### src/rtl/stereo_pkg.sv
// Shared constants and types for the stereo disparity search block.
// Window pixel i sits at bits [PIX_W*i +: PIX_W] of a window bus.
package stereo_pkg;

    localparam int PIX_W     = 8;
    localparam int WIN       = 3;
    localparam int MAX_DISP  = 64;
    localparam int DISP_W    = $clog2(MAX_DISP);
    localparam int SAD_W     = 12;
    localparam int WIN_PIX   = WIN * WIN;
    localparam int WIN_BUS_W = WIN_PIX * PIX_W;

    typedef enum logic [1:0] {
        IDLE,
        FETCH,
        COMPARE,
        DONE
    } state_e;

    // A requested range of 0 still searches one disparity; oversize requests saturate.
    function automatic logic [DISP_W:0] clamp_range(input logic [DISP_W:0] req);
        logic [DISP_W:0] res;
        res = req;
        if (req == '0) begin
            res = (DISP_W+1)'(1);
        end else if (req > (DISP_W+1)'(MAX_DISP)) begin
            res = (DISP_W+1)'(MAX_DISP);
        end
        return res;
    endfunction

endpackage

### src/rtl/disp_min_tracker.sv
// Registered running minimum of SAD values with the disparity that produced it.
// Strict less-than compare, so ties keep the earlier (lower) disparity.
module disp_min_tracker
    import stereo_pkg::*;
(
    input  logic              clk,
    input  logic              rst_n,
    input  logic              clear,
    input  logic              update,
    input  logic [SAD_W-1:0]  sad_in,
    input  logic [DISP_W-1:0] d_in,
    output logic [SAD_W-1:0]  best_sad,
    output logic [DISP_W-1:0] best_d,
    output logic [SAD_W-1:0]  best_sad_next,
    output logic [DISP_W-1:0] best_d_next
);

    logic [SAD_W-1:0]  best_sad_q, best_sad_d;
    logic [DISP_W-1:0] best_d_q, best_d_d;

    always_comb begin
        best_sad_d = best_sad_q;
        best_d_d   = best_d_q;
        if (clear) begin
            best_sad_d = '1;
            best_d_d   = '0;
        end else if (update && (sad_in < best_sad_q)) begin
            best_sad_d = sad_in;
            best_d_d   = d_in;
        end
    end

    always_ff @(posedge clk or negedge rst_n) begin
        if (!rst_n) begin
            best_sad_q <= '1;
            best_d_q   <= '0;
        end else begin
            best_sad_q <= best_sad_d;
            best_d_q   <= best_d_d;
        end
    end

    assign best_sad      = best_sad_q;
    assign best_d        = best_d_q;
    assign best_sad_next = best_sad_d;
    assign best_d_next   = best_d_d;

endmodule

### src/rtl/disparity_search_ctrl.sv
// Sequences a shared external SAD unit over disparities 0..n-1 for one left
// window and returns the disparity with the lowest SAD on a valid/ready port.
module disparity_search_ctrl
    import stereo_pkg::*;
(
    input  logic                 clk,
    input  logic                 rst_n,
    input  logic [DISP_W:0]      cfg_range,
    input  logic                 s_valid,
    output logic                 s_ready,
    input  logic [WIN_BUS_W-1:0] s_win_l,
    output logic                 r_req,
    output logic [DISP_W-1:0]    r_disp,
    input  logic                 r_ack,
    input  logic [WIN_BUS_W-1:0] r_win,
    output logic [WIN_BUS_W-1:0] sad_a,
    output logic [WIN_BUS_W-1:0] sad_b,
    input  logic [SAD_W-1:0]     sad_in,
    output logic                 m_valid,
    input  logic                 m_ready,
    output logic [DISP_W-1:0]    m_disp,
    output logic [SAD_W-1:0]     m_sad
);

    localparam logic [DISP_W:0]   N_ONE = (DISP_W+1)'(1);
    localparam logic [DISP_W-1:0] D_ONE = DISP_W'(1);

    state_e                 state_q, state_d;
    logic [DISP_W-1:0]      d_q, d_d;
    logic [DISP_W:0]        n_q, n_d;
    logic [WIN_BUS_W-1:0]   win_l_q, win_l_d;
    logic [WIN_BUS_W-1:0]   win_r_q, win_r_d;
    logic [DISP_W-1:0]      m_disp_q, m_disp_d;
    logic [SAD_W-1:0]       m_sad_q, m_sad_d;

    logic                   trk_clear;
    logic                   trk_update;
    logic [SAD_W-1:0]       best_sad, best_sad_next;
    logic [DISP_W-1:0]      best_d, best_d_next;
    logic                   d_is_last;

    disp_min_tracker u_min_tracker (
        .clk           (clk),
        .rst_n         (rst_n),
        .clear         (trk_clear),
        .update        (trk_update),
        .sad_in        (sad_in),
        .d_in          (d_q),
        .best_sad      (best_sad),
        .best_d        (best_d),
        .best_sad_next (best_sad_next),
        .best_d_next   (best_d_next)
    );

    assign d_is_last = ({1'b0, d_q} == (n_q - N_ONE));

    always_comb begin
        state_d    = state_q;
        d_d        = d_q;
        n_d        = n_q;
        win_l_d    = win_l_q;
        win_r_d    = win_r_q;
        m_disp_d   = m_disp_q;
        m_sad_d    = m_sad_q;
        trk_clear  = 1'b0;
        trk_update = 1'b0;

        case (state_q)
            IDLE: begin
                if (s_valid) begin
                    win_l_d   = s_win_l;
                    n_d       = clamp_range(cfg_range);
                    d_d       = '0;
                    trk_clear = 1'b1;
                    state_d   = FETCH;
                end
            end
            FETCH: begin
                if (r_ack) begin
                    win_r_d = r_win;
                    state_d = COMPARE;
                end
            end
            COMPARE: begin
                trk_update = 1'b1;
                // Result registers take the tracker's next value so the final compare counts.
                if (d_is_last) begin
                    m_disp_d = best_d_next;
                    m_sad_d  = best_sad_next;
                    state_d  = DONE;
                end else begin
                    d_d     = d_q + D_ONE;
                    state_d = FETCH;
                end
            end
            DONE: begin
                if (m_ready) begin
                    state_d = IDLE;
                end
            end
            default: begin
                state_d = IDLE;
            end
        endcase
    end

    always_ff @(posedge clk or negedge rst_n) begin
        if (!rst_n) begin
            state_q  <= IDLE;
            d_q      <= '0;
            n_q      <= '0;
            win_l_q  <= '0;
            win_r_q  <= '0;
            m_disp_q <= '0;
            m_sad_q  <= '0;
        end else begin
            state_q  <= state_d;
            d_q      <= d_d;
            n_q      <= n_d;
            win_l_q  <= win_l_d;
            win_r_q  <= win_r_d;
            m_disp_q <= m_disp_d;
            m_sad_q  <= m_sad_d;
        end
    end

    assign s_ready = (state_q == IDLE);
    assign r_req   = (state_q == FETCH);
    assign r_disp  = d_q;
    assign sad_a   = win_l_q;
    assign sad_b   = win_r_q;
    assign m_valid = (state_q == DONE);
    assign m_disp  = m_disp_q;
    assign m_sad   = m_sad_q;

endmodule
### config.mk
export PLATFORM = asap7
export DESIGN_NAME = disparity_search_ctrl
export DESIGN_NICKNAME = d
export VERILOG_FILES = /design/src/rtl/stereo_pkg.sv /design/src/rtl/disp_min_tracker.sv /design/src/rtl/disparity_search_ctrl.sv
export SDC_FILE = /design/constraint.sdc
export NUM_CORES = 1
export LEC_CHECK = 0
export ABC_AREA = 1
export ABC_CLOCK_PERIOD_IN_PS = 420
export BUFFER_PORTS_ARGS = -buffer_cell BUFx2_ASAP7_75t_R
export CAP_MARGIN = 20
export CORE_ASPECT_RATIO = 0.6
export CORE_UTILIZATION = 53
export CORNER = TC
export DETAILED_ROUTE_END_ITERATION = 8
export GPL_TIMING_DRIVEN = 0
export PLACE_DENSITY = 0.82
export SLEW_MARGIN = 40
export SYNTH_ARGS = -nofsm -noshare
export SYNTH_HDL_FRONTEND = slang
export SYNTH_SLANG_ARGS = --single-unit
### constraint.sdc
# times in ps, capacitances in fF
create_clock -name clk -period 420 [get_ports clk]
set_input_delay 84 -clock clk [delete_from_list [all_inputs] [get_ports clk]]
set_output_delay 84 -clock clk [all_outputs]
set_load 2 [all_outputs]
---- Yosys cells after proc, flatten, opt, wreduce, memory -nomap -nowiden ----
Cells that the tools add are included.
cells by class
  reductions and logical operators ........ 9
  add/sub/neg operators ................... 2
  multiplexer cells ....................... 17
  equality and inequality tests ........... 8
  $lt $le $gt $ge ......................... 2
operators by type and width
  kind                                                   count
  2-to-1 mux 12 bit                                      2
  2-to-1 mux 6 bit                                       4
  2-to-1 mux 7 bit                                       2
  < comparator 12 bit                                    1
  one-hot mux 6 bit (2 select lines)                     1
  2-to-1 mux 2 bit                                       4
  one-hot mux 2 bit (4 select lines)                     1
  equality test 6 x 7 -> 1 bit                           1
  greater-than comparator 7 bit (second input constant)  1
  logical NOT 7 bit                                      1
  subtractor 7 x 1 -> 7 bit (second input constant)      1
  adder 6 x 1 -> 6 bit (second input constant)           1
  AND reduction 2 bit                                    3
  AND reduction 3 bit                                    2
  equality test 2 bit (second input constant)            2
  != test 2 x 1 -> 1 bit (second input constant)         2
  != test 2 bit (second input constant)                  2
  2-to-1 mux 1 bit                                       3
  equality test 2 x 1 -> 1 bit (second input constant)   1
  logical NOT 2 bit                                      1
  nonzero test 2 bit                                     1
  logical AND 1 bit                                      1
word-level totals
  flip-flop bits (word level) ............. 195
  input port bits ......................... 168
  output and inout bits ................... 171
  logic and storage cells ................. 47

---- Depth between registers and ports, before layout ----
Gate-level depths: netlist of the first run.
  depth in word-level cells ............... 5
  depth in mapped cells ................... 12
  gate-level depth less buffers ........... 11

---- Cells and area by module ----
A second synthesis of the first run with hierarchy kept.
second synthesis, totals
  cell total of the unflattened synthesis .. 1022
  area total of the unflattened synthesis .. 143.409 µm²
by module, submodules not included
  module                 cells an instance  seq. area each (µm²)  times used  area each (µm²)
  disparity_search_ctrl  854                67.097                1           119.731
  disp_min_tracker       168                6.823                 1           23.678

---- Least setup slack after synthesis of the first run ----
OpenSTA, ideal clock, no wires.
  kind .................................... register to register
  start point ............................. register n_q[1]
  end point ............................... register m_disp_q[0], in the netlist m_disp[0]
  slack ................................... 82.6 ps
  path buffers ............................ 1
  stages on the path, launching flop included .. 10
  arrival time ............................ 310.7 ps
  required time ........................... 393.3 ps
  setup time .............................. 26.7 ps
  clock period less this slack ............ 337.4 ps
  path through ............................ DFFASRHQNx1 > NAND3x2 > NOR3x2 > NAND2x2 > XOR2x1 > INVx2 > NOR2x2 > NAND2x2 > BUFx3 > OAI21x1
between the ends
  word-level cells in the longest chain between the ends .. 3
ends and longest elaborated chain
  element                        line                          text
  from (decl)                    disparity_search_ctrl.sv:30   logic [DISP_W:0] n_q, n_d;
  from (signal assigned)         disparity_search_ctrl.sv:119  n_q <= n_d;
  subtractor 7 x 1 -> 7 bit      disparity_search_ctrl.sv:55   assign d_is_last = ({1'b0, d_q} == (n_q - N_ONE));
  equality test 6 x 7 -> 1 bit   disparity_search_ctrl.sv:55
  AND reduction 2 bit (no line)  n/a
  to (signal assigned)           disparity_search_ctrl.sv:122  m_disp_q <= m_disp_d;
  to (decl)                      disparity_search_ctrl.sv:33   logic [DISP_W-1:0] m_disp_q, m_disp_d;
Every way passes these cells.
A chain may end at the register's enable or synchronous reset.

---- Final worst setup path of the first run ----
  start point ............................. register state_q[0]
  end point ............................... register m_sad_q[8], in the netlist m_sad[8]
between the ends
  word-level cells in the longest chain between the ends .. 5
  elaborated cells between the ends (all ways) .. 8
  classes of those cells .................. eq/ne: 1; mux: 4; reduce/logical: 3
ends and longest elaborated chain
  element                 line                          text
  from (decl)             disparity_search_ctrl.sv:28   state_e state_q, state_d;
  from (signal assigned)  disparity_search_ctrl.sv:117  state_q <= state_d;
  equality test 2 bit     disparity_search_ctrl.sv:68   case (state_q)
  2-to-1 mux 1 bit        disparity_search_ctrl.sv:68
  logical AND 1 bit       disp_min_tracker.sv:27        end else if (update && (sad_in < best_sad_q)) begin
  2-to-1 mux 12 bit       disp_min_tracker.sv:27
  2-to-1 mux 12 bit       disp_min_tracker.sv:24        if (clear) begin
  to (signal assigned)    disparity_search_ctrl.sv:123  m_sad_q <= m_sad_d;
  to (decl)               disparity_search_ctrl.sv:34   logic [SAD_W-1:0] m_sad_q, m_sad_d;
Several ways; a longest one is shown, not always the timed one.

==> impl_metrics.toml, run 1 <==
[place]
dp_hpwl_um = 2660
place_area_sq_um = 176
dpl_worst_slack_ps = 36.4
place.gp.congestion = 0.582
io_buffers = 338

[timing]
final.min_clock_period_ps = 381
skew_ps = 5.73
fmax_mhz = 2630
drv_slew = 0
hold_viol_final = 0
rsz0062_at_grt = "no"
max_slew_margin_pct = 50.5
setup-tns-final_ps = 0
tightest_slew_ps = 158
holdWs_ps = 14.0
fin_ws_ps = 39.3
timing.final.crit_share_pct = 90.6
setup_viol = 0

[synthesis]
synth-seq-cells = 195
netlist-cell-type-count = 32
ys_warn_count = 1
avgSynthCellArea_sq_um = 0.140
synthArstFlopShare_pct = 100
synth_top_area_share_pct = 53.3
synth_cells = 992
ys_top_cells_by_area = "DFFASRHQNx1 53%, NOR2x1 12%, AO21x1 9.3%, INVx1 6.9%, OAI21x1 3.9%"
synth-main-ff-cell = "DFFASRHQNx1"
synth_top_cell_by_area = "DFFASRHQNx1"
syn_area_sq_um = 139
yosysSeqAreaShare_pct = 53.3

[critical_path]
crit_chain = "INVx2, NOR2x2, INVx2, NOR2x1, NAND3x1, NOR2x1, NAND2x1, NOR2x2, NAND2x2, BUFx6f, NAND2x1, OAI21x1"
cp_num_buf_inv = 3
worstPathArrival_ps = 445
r2r_cells = 12
rr_endpoint = "m_sad[8]"
slowest_stage = "DFFASRHQNx1"
path_max_fanout = 10
worstPathRequired_ps = 485
rrSetupSlack_ps = 39
crit_path_end_kind = "register"
crit_type = "register to register"
worst_setup_path_start_kind = "register"
crit_family = "simple AND/OR/NAND/NOR gates"
slowest_delay_ps = 87
r2r_start = "state_q[0]"

[routing]
drt-initial-drc-count = 267
drtAntennaViolNets = 0
vias = 10500
post_drt_wl_per_cell_um = 2.04
firstDrtPassIters = 4
drc = 0
drt_wl_total_um = 3360
routed_via_density = 6.35

[pwr]
p_leak_nw = 117
peakVddDrop_mv = 6.01
cellPowerDensity_nw_per_um2 = 16900
power.total_mw = 3.07

[global_routing]
grt_max_degree = 68
grt_pass1_wl_um = 5190
track_usage_pct = 12.3
first_global_vias = 9878
grt_overflow_total = 0

[hold_path]
hold_path_class = "input port to register"
worstHoldEndpoint = "sad_a[46]"
hold-path-cell-count = 2
worstHoldStart = "s_win_l[46]"

[cells_and_area]
n_fill_cell = 1380
multi_input_area_sq_um = 51.2
fin_area_sq_um = 181
diodes = 0
syn2layout_area_growth_pct = 30.7
drive_gt1_share_pct = 29.7
seqCellArea_sq_um = 73.9
fin_nets = 1716

[die]
num_io_pins = 339
fp.dieW_um = 22.9
rows = 46
initial_utilization_pct = 53.6
die_y_um = 14.5
die_area_sq_um = 333
fp.coreArea_sq_um = 259

[clock_network]
htree_num_levels = 4
clk_pin_slew_ps = 19
cts_resized = 0
clkLatencyLatePin_ps = 87
cts_root_buffer = "BUFx4"
cts_tree = "done"
clock-sinks = 195
cts.path.max_buffers = 2
numCtsBuffers = 17

[flow_run]
drv_cap = 0

[outcome]
status = "finished clean"
==> report_power, final <==
part | internal (mW) | leakage (nW) | switching [mW]
Sequential | 0.912 | 33.5 | 0.199
Combinational | 0.695 | 76.2 | 0.837
Clock | 0.231 | 7.37 | 0.195
Total | 1.84 | 117 | 1.23
==> synthesized netlist by cell type (2+ instances only) <==
cell type      n
AND2x2        12
AND3x1         8
AO21x1       147
AO22x1         5
AOI21x1       18
AOI22x1        2
BUFx2         37
BUFx3          2
BUFx4f         2
BUFx6f         4
DFFASRHQNx1  195
INVx1        220
INVx2          4
MAJx2          3
NAND2x1       57
NAND2x2        4
NAND3x1        5
NAND3x2        2
NOR2x1       190
NOR2x2         2
NOR3x1         2
OA21x2         6
OAI21x1       46
XOR2x1         2
XOR2x2        10
==> metal layers <==
layer,vias to the layer above,wire length [um],track usage (%)
M1,3888,-,-
M2,5484,1130,27.5
M3,884,1420,21.3
M4,234,588,8.15
M5,0,225,4.65
M6,0,0,0
M7,-,0,0
==> cell families (layout without fill, tap and decap cells) <==
family                   Yosys count  in the layout  share of synthesized area [%]
flip-flops                       195            195                           53.3
buffers and inverters            269            643                           9.77
AND/OR/NAND/NOR                  284            284                           19.0
XOR/XNOR                          13             13                           1.52
other                              1            195                         0.0315
AO/OA/AOI/OAI                    227            227                           16.1
adder cells (fa/ha/maj)            3              3                          0.284
==> flip-flops by register name, summed over array words and instances (netlist names) <==
signal                  cells
m_disp                      6
m_sad                      12
state_q                     2
u_min_tracker.best_d        6
sad_b                      72
u_min_tracker.best_sad     12
n_q                         7
sad_a                      72
r_disp                      6
==> area by class of cell <==
cell class	instances	share of cell area (%)
Clock inverter	6	0.274
Clock buffer	25	2.57
Tie cell	195	4.71
Buffer	45	2.04
Multi-Input combinational cell	527	28.2
Timing Repair Buffer	343	14.5
Inverter	224	5.44
Tap cell	92	1.48
Sequential cell	195	40.8
==> metrics by stage <==
stage,util (%),cells
2_1_floorplan,-,1186
3_3_place_gp,67.4,1616
3_5_place_dp,68.0,1619
4_1_cts,70.0,1651
5_1_grt,70.0,1652
6_report,70.0,1652
==> layout by cell type, fill, tap and decap left out, types with 4 or more instances in the layout <==
master	count
NAND3x1	5
BUFx6f	4
NOR2x1	190
OAI21x1	46
AO22x1	5
XOR2x2	10
AND2x2	12
AND3x1	8
OA21x2	6
DFFASRHQNx1	195
BUFx8	4
INVx1	220
INVx2	4
AO21x1	147
AOI21x1	18
NAND2x1	57
TIEHIx1	195
BUFx10	19
BUFx2	378
NAND2x2	4
==> what timing repair did <==
item / in CTS / in global routing
endpoints found under the hold margin: 8 / 1
hold buffers: 1 / 1
endpoints found under the setup margin: 0 / 0
setup buffers: 0 / 0
==> worst max path at each step <==
stage | startpoint | end | slack (ps) | cells after the start
final | state_q[0] | m_sad[8] | 39 | 12
after CTS | state_q[0] | m_disp[4] | 44 | 12
after detailed placement | sad_in[11] | m_disp[1] | 36 | 11
after floorplan | n_q[1] | m_disp[0] | 83 | 9
after global routing | state_q[0] | m_sad[9] | 23 | 12
after global placement | rst_n | u_min_tracker.best_sad[4] | -164 | 1
(Power assumes the default switching activity.)
==> run 2: changes to the inputs <==
--- a/config.mk
+++ b/config.mk
@@ -13,7 +13,6 @@
 export CORE_UTILIZATION = 53
 export CORNER = TC
 export DETAILED_ROUTE_END_ITERATION = 8
-export GPL_TIMING_DRIVEN = 0
 export PLACE_DENSITY = 0.82
 export SLEW_MARGIN = 40
 export SYNTH_ARGS = -nofsm -noshare
==> run 2 against run 1 <==
  * Largest power group unchanged
  * Largest cell class unchanged
  * Critical path depth is the same
  * Worst setup slack gained 8.8 ps
  * Routed wire length shrank 5.4%
  * First-iteration DRC count shrank 7.9%
  * Maximum frequency grew 2.4%
  * Register-to-register slack gained 9 ps
==> impl_metrics.toml, run 2 (same netlist as run 1, synthesis figures left out) <==
[outcome]
status = "finished clean"

[clock_network]
cts.path.max_buffers = 2
cts_tree = "done"
clkLatencyLatePin_ps = 89
clock-sinks = 195
cts_setup_buffers = 0
cts_root_buffer = "BUFx4"
numCtsBuffers = 17
htree_num_levels = 4
ctsHoldBuffers = 0
clk_pin_slew_ps = 17
cts_resized = 0

[cells_and_area]
diodes = 0
final_cell_mix = "344 x BUFx2, 220 x INVx1, 195 x DFFASRHQNx1, 195 x TIEHIx1, 190 x NOR2x1"
multi_input_area_sq_um = 51.2
n_fill_cell = 1342
seqCellArea_sq_um = 73.9
fin_area_sq_um = 178
final_common_cell = "BUFx2"
drive_gt1_share_pct = 28.1
syn2layout_area_growth_pct = 28.6
fin_nets = 1682
final_util_pct = 68.9

[die]
fp.dieW_um = 22.9
rows = 46
initial_utilization_pct = 53.6
fp.coreArea_sq_um = 259
die_area_sq_um = 333
num_io_pins = 339
die_y_um = 14.5

[pwr]
clock_power_share_pct = 13.7
pwr-share-comb_pct = 49.4
power.share.switching_pct = 39.9
p_leak_nw = 113
peakVddDrop_mv = 5.95
cellPowerDensity_nw_per_um2 = 17000
seqPwrFrac_pct = 36.9
switching_power_mw = 1.21
p_int_mw = 1.82

[critical_path]
worstPathArrival_ps = 438
crit_type = "register to register"
crit_path_end_kind = "register"
r2r_cells = 12
worstPathRequired_ps = 486
path_max_fanout = 16
worst_setup_path_start_kind = "register"

[routing]
routed_via_density = 6.34
drt_wl_total_um = 3180
post_drt_wl_per_cell_um = 1.97
firstDrtPassIters = 4
drtAntennaViolNets = 0
dr_wl_m3_um = 1290
wl_m2_um = 1100
drc = 0
vias = 10300
drt-initial-drc-count = 246
m4RoutedLength_um = 571

[timing]
hold_viol_final = 0
skew_ps = 8.25
rsz0062_at_grt = "no"
drv_slew = 0
tightest_slew_ps = 185
timing.final.crit_share_pct = 88.6
fmax_mhz = 2690
setup_viol = 0
max_slew_margin_pct = 42.1
setup-tns-final_ps = 0
holdWs_ps = 12.7
final.min_clock_period_ps = 372

[place]
place_area_sq_um = 173
dp_hpwl_um = 2500
io_buffers = 338
place.gp.congestion = 0.561

[global_routing]
first_global_vias = 9509
track_usage_pct = 11.7
grt_max_degree = 120
grt_pass1_wl_um = 4940
grt_overflow_total = 0

[flow_run]
drv_cap = 0

[hold_path]
hold_path_class = "input port to async pin"
run 2: cell types whose count changed in the layout (fill, tap and decap cells not counted), moves of 2 or more:
cell,change
INVx4,-2
INVx3,-2
BUFx3,+5
BUFx4f,-2
BUFx2,-34
BUFx8,-2
run 2: layer usage:
metal  vias up  track usage [%]  part of all wire, %
M3         850             19.7                   41
M5           2             4.52                  6.8
M4         225             6.99                   18
M2        5362             27.2                   35
M1        3819                -                    -
M6           0                0                    0
M7           -                0                    0
run 2: layout make-up:
class	count	share of cell area, %
Tie cell	195	4.78
Multi-Input combinational cell	527	28.7
Timing Repair Buffer	354	15.2
Sequential cell	195	41.5
Inverter	224	5.53
Clock inverter	2	0.0981
Clock buffer	28	2.67
Tap cell	92	1.50
run 2: worst max-delay path: stages, from the launching register on:
cell and delay, ps:
DFFASRHQNx1 86, INVx2 27, NOR2x2 21, INVx2 23, NOR2x1 19, NAND3x1 21, NOR2x1 16, NAND2x1 17
NOR2x2 18, NAND2x2 26, BUFx6f 33, NAND2x1 19, OAI21x1 10
run 2: final timing paths:
| path | startpoint | slack [ps] | end |
|---|---|---|---|
| worst max register to register | state_q[0] | 48 | m_sad[7] |
| max in group asynchronous | rst_n | 223 | sad_a[55] |
| worst min-delay path | rst_n | 13 | sad_b[47] |
| worst min register to register | m_sad[6] | 72 | m_sad[6] |
| min in group clk | cfg_range[3] | 15 | n_q[3] |
| worst max-delay path | state_q[0] | 48 | m_sad[7] |
run 2: power groups by stage:
stage / clock network (mW) / registers [mW] / logic, mW
2_1_floorplan: 0 / 1.10 / 1.11
3_3_place_gp: 0 / 1.12 / 1.48
3_5_place_dp: 0 / 1.13 / 1.49
4_1_cts: 0.417 / 1.12 / 1.50
5_1_grt: 0.435 / 1.13 / 1.57
6_report: 0.414 / 1.12 / 1.50
run 2: metrics by stage:
| step | total power [mW] | instances | worst slack (ps) |
|---|---|---|---|
| 2_1_floorplan | 2.21 | 1186 | 82.6 |
| 3_3_place_gp | 2.60 | 1585 | 63.3 |
| 3_5_place_dp | 2.62 | 1585 | 53.0 |
| 4_1_cts | 3.03 | 1615 | 55.8 |
| 5_1_grt | 3.14 | 1617 | 32.9 |
| 6_report | 3.03 | 1617 | 48.1 |
==> run 3: changes to the inputs <==
--- a/config.mk
+++ b/config.mk
@@ -13,6 +13,7 @@
 export CORE_UTILIZATION = 53
 export CORNER = TC
 export DETAILED_ROUTE_END_ITERATION = 8
+export MAX_ROUTING_LAYER = M5
 export PLACE_DENSITY = 0.82
 export SLEW_MARGIN = 40
 export SYNTH_ARGS = -nofsm -noshare
==> constraint.sdc (replaced) <==
# times in ps, capacitances in fF
create_clock -name clk -period 420 [get_ports clk]
set_input_delay 84 -clock clk [delete_from_list [all_inputs] [get_ports clk]]
set_output_delay 84 -clock clk [all_outputs]
set_load 10 [all_outputs]
==> run 3 against run 2 <==
  * First-iteration DRC count rose by 1.6%
  * Flip-flop and latch count did not move
  * Worst hold slack improved by 4.0 ps
  * Via count decreased by 0.50%
  * Largest cell class unchanged
  * Largest power group unchanged
==> impl_metrics.toml, run 3 (same netlist as run 1, synthesis figures left out) <==
[outcome]
status = "finished clean"

[clock_network]
numCtsBuffers = 17
clk_pin_slew_ps = 21
htree_num_levels = 4
cts.path.max_buffers = 2
ctsHoldBuffers = 0
clock-sinks = 195
cts_root_buffer = "BUFx4"
clkLatencyLatePin_ps = 86
cts_resized = 0
cts_setup_buffers = 0
cts_tree = "done"

[critical_path]
slowest_delay_ps = 93
worstPathRequired_ps = 484
crit_family = "simple AND/OR/NAND/NOR gates"
slowest_stage = "DFFASRHQNx1"
cp_num_buf_inv = 1
worst_setup_path_start_kind = "register"
worstPathArrival_ps = 437
crit_type = "register to register"
path_max_fanout = 18
crit_chain = "NAND2x2, NOR2x1, NAND3x2, NAND2x1, AOI21x1, NOR3x1, NAND2x2, BUFx6f, NAND2x1, OAI21x1"
crit_path_end_kind = "register"

[die]
rows = 46
fp.coreArea_sq_um = 259
die_area_sq_um = 333
initial_utilization_pct = 53.6
fp.dieW_um = 22.9
num_io_pins = 339
die_y_um = 14.5

[global_routing]
grt_max_degree = 98
track_usage_pct = 15.3
first_global_vias = 9457
grt_overflow_total = 0
grt_pass1_wl_um = 4990

[place]
io_buffers = 338
place.gp.congestion = 0.610
place_area_sq_um = 173
dp_hpwl_um = 2520

[routing]
wl_m2_um = 1150
m4RoutedLength_um = 525
drt_wl_total_um = 3190
drt-initial-drc-count = 250
firstDrtPassIters = 4
post_drt_wl_per_cell_um = 1.96
drtAntennaViolNets = 0
routed_via_density = 6.29
dr_wl_m3_um = 1300
drc = 0
vias = 10200

[cells_and_area]
fin_area_sq_um = 179
diodes = 0
drive_gt1_share_pct = 28.4
syn2layout_area_growth_pct = 29.3
final_common_cell = "BUFx2"
fin_nets = 1686
final_cell_mix = "339 x BUFx2, 220 x INVx1, 195 x DFFASRHQNx1, 195 x TIEHIx1, 190 x NOR2x1"

[timing]
timing.final.crit_share_pct = 88.9
final.min_clock_period_ps = 373
fmax_mhz = 2680
skew_ps = 6.43
setup-tns-final_ps = 0
setup_viol = 0
rsz0062_at_grt = "no"
max_slew_margin_pct = 63.8
tightest_slew_ps = 116
hold_viol_final = 0
drv_slew = 0

[pwr]
p_leak_nw = 115
cellPowerDensity_nw_per_um2 = 21200
peakVddDrop_mv = 8.30

[flow_run]
drv_cap = 0

[hold_path]
hold_path_class = "input port to register"
run 3: layout make-up:
class	instances	area (sq um)
multi-input cells	527	51.2
clock inverters	8	0.948
repair buffers	358	27.6
tie cells	195	8.53
clock buffers	24	4.61
flip-flops and latches	195	73.9
fillers	1348	79.6
well taps	92	2.68
inverters	224	9.86
run 3: stage by stage:
step / hold WS (ps) / total power, mW / instances / util (%) / setup slack (ps)
after global routing: 9.64 / 3.91 / 1623 / 69.3 / 37.8
final: 16.7 / 3.79 / 1623 / 69.3 / 46.7
after CTS: 13.6 / 3.80 / 1620 / 68.9 / 54.8
after global placement: 72.2 / 3.34 / 1588 / 66.8 / 62.9
after floorplan: 57.3 / 2.94 / 1186 / - / 68.9
after detailed placement: 72.0 / 3.36 / 1588 / 66.8 / 53.9
run 3: per-layer routing:
layer  track usage, %  vias up  part of all wire [%]
M5               4.31        0                   6.5
M3               19.9      840                    41
M1                  -     3829                     -
M4               6.05      214                    16
M6                  -        0                     0
M7                  -        -                     0
M2               28.3     5324                    36
run 3: power by group:
part           internal [mW]  switching [mW]
clock                  0.234           0.203
sequential             0.911           0.204
combinational          0.694            1.55
run 3: worst paths after layout:
check / from / endpoint / slack (ps) / cells past startpoint
setup / recovery: n_q[0] / m_sad[11] / 47 / 10
hold / removal: s_win_l[40] / sad_a[40] / 17 / 2
setup reg to reg: n_q[0] / m_sad[11] / 47 / 10
hold reg to reg: m_sad[3] / m_sad[3] / 73 / 3
max in group asynchronous: rst_n / sad_b[5] / 252 / 4
min in group asynchronous: rst_n / sad_b[47] / 17 / 2
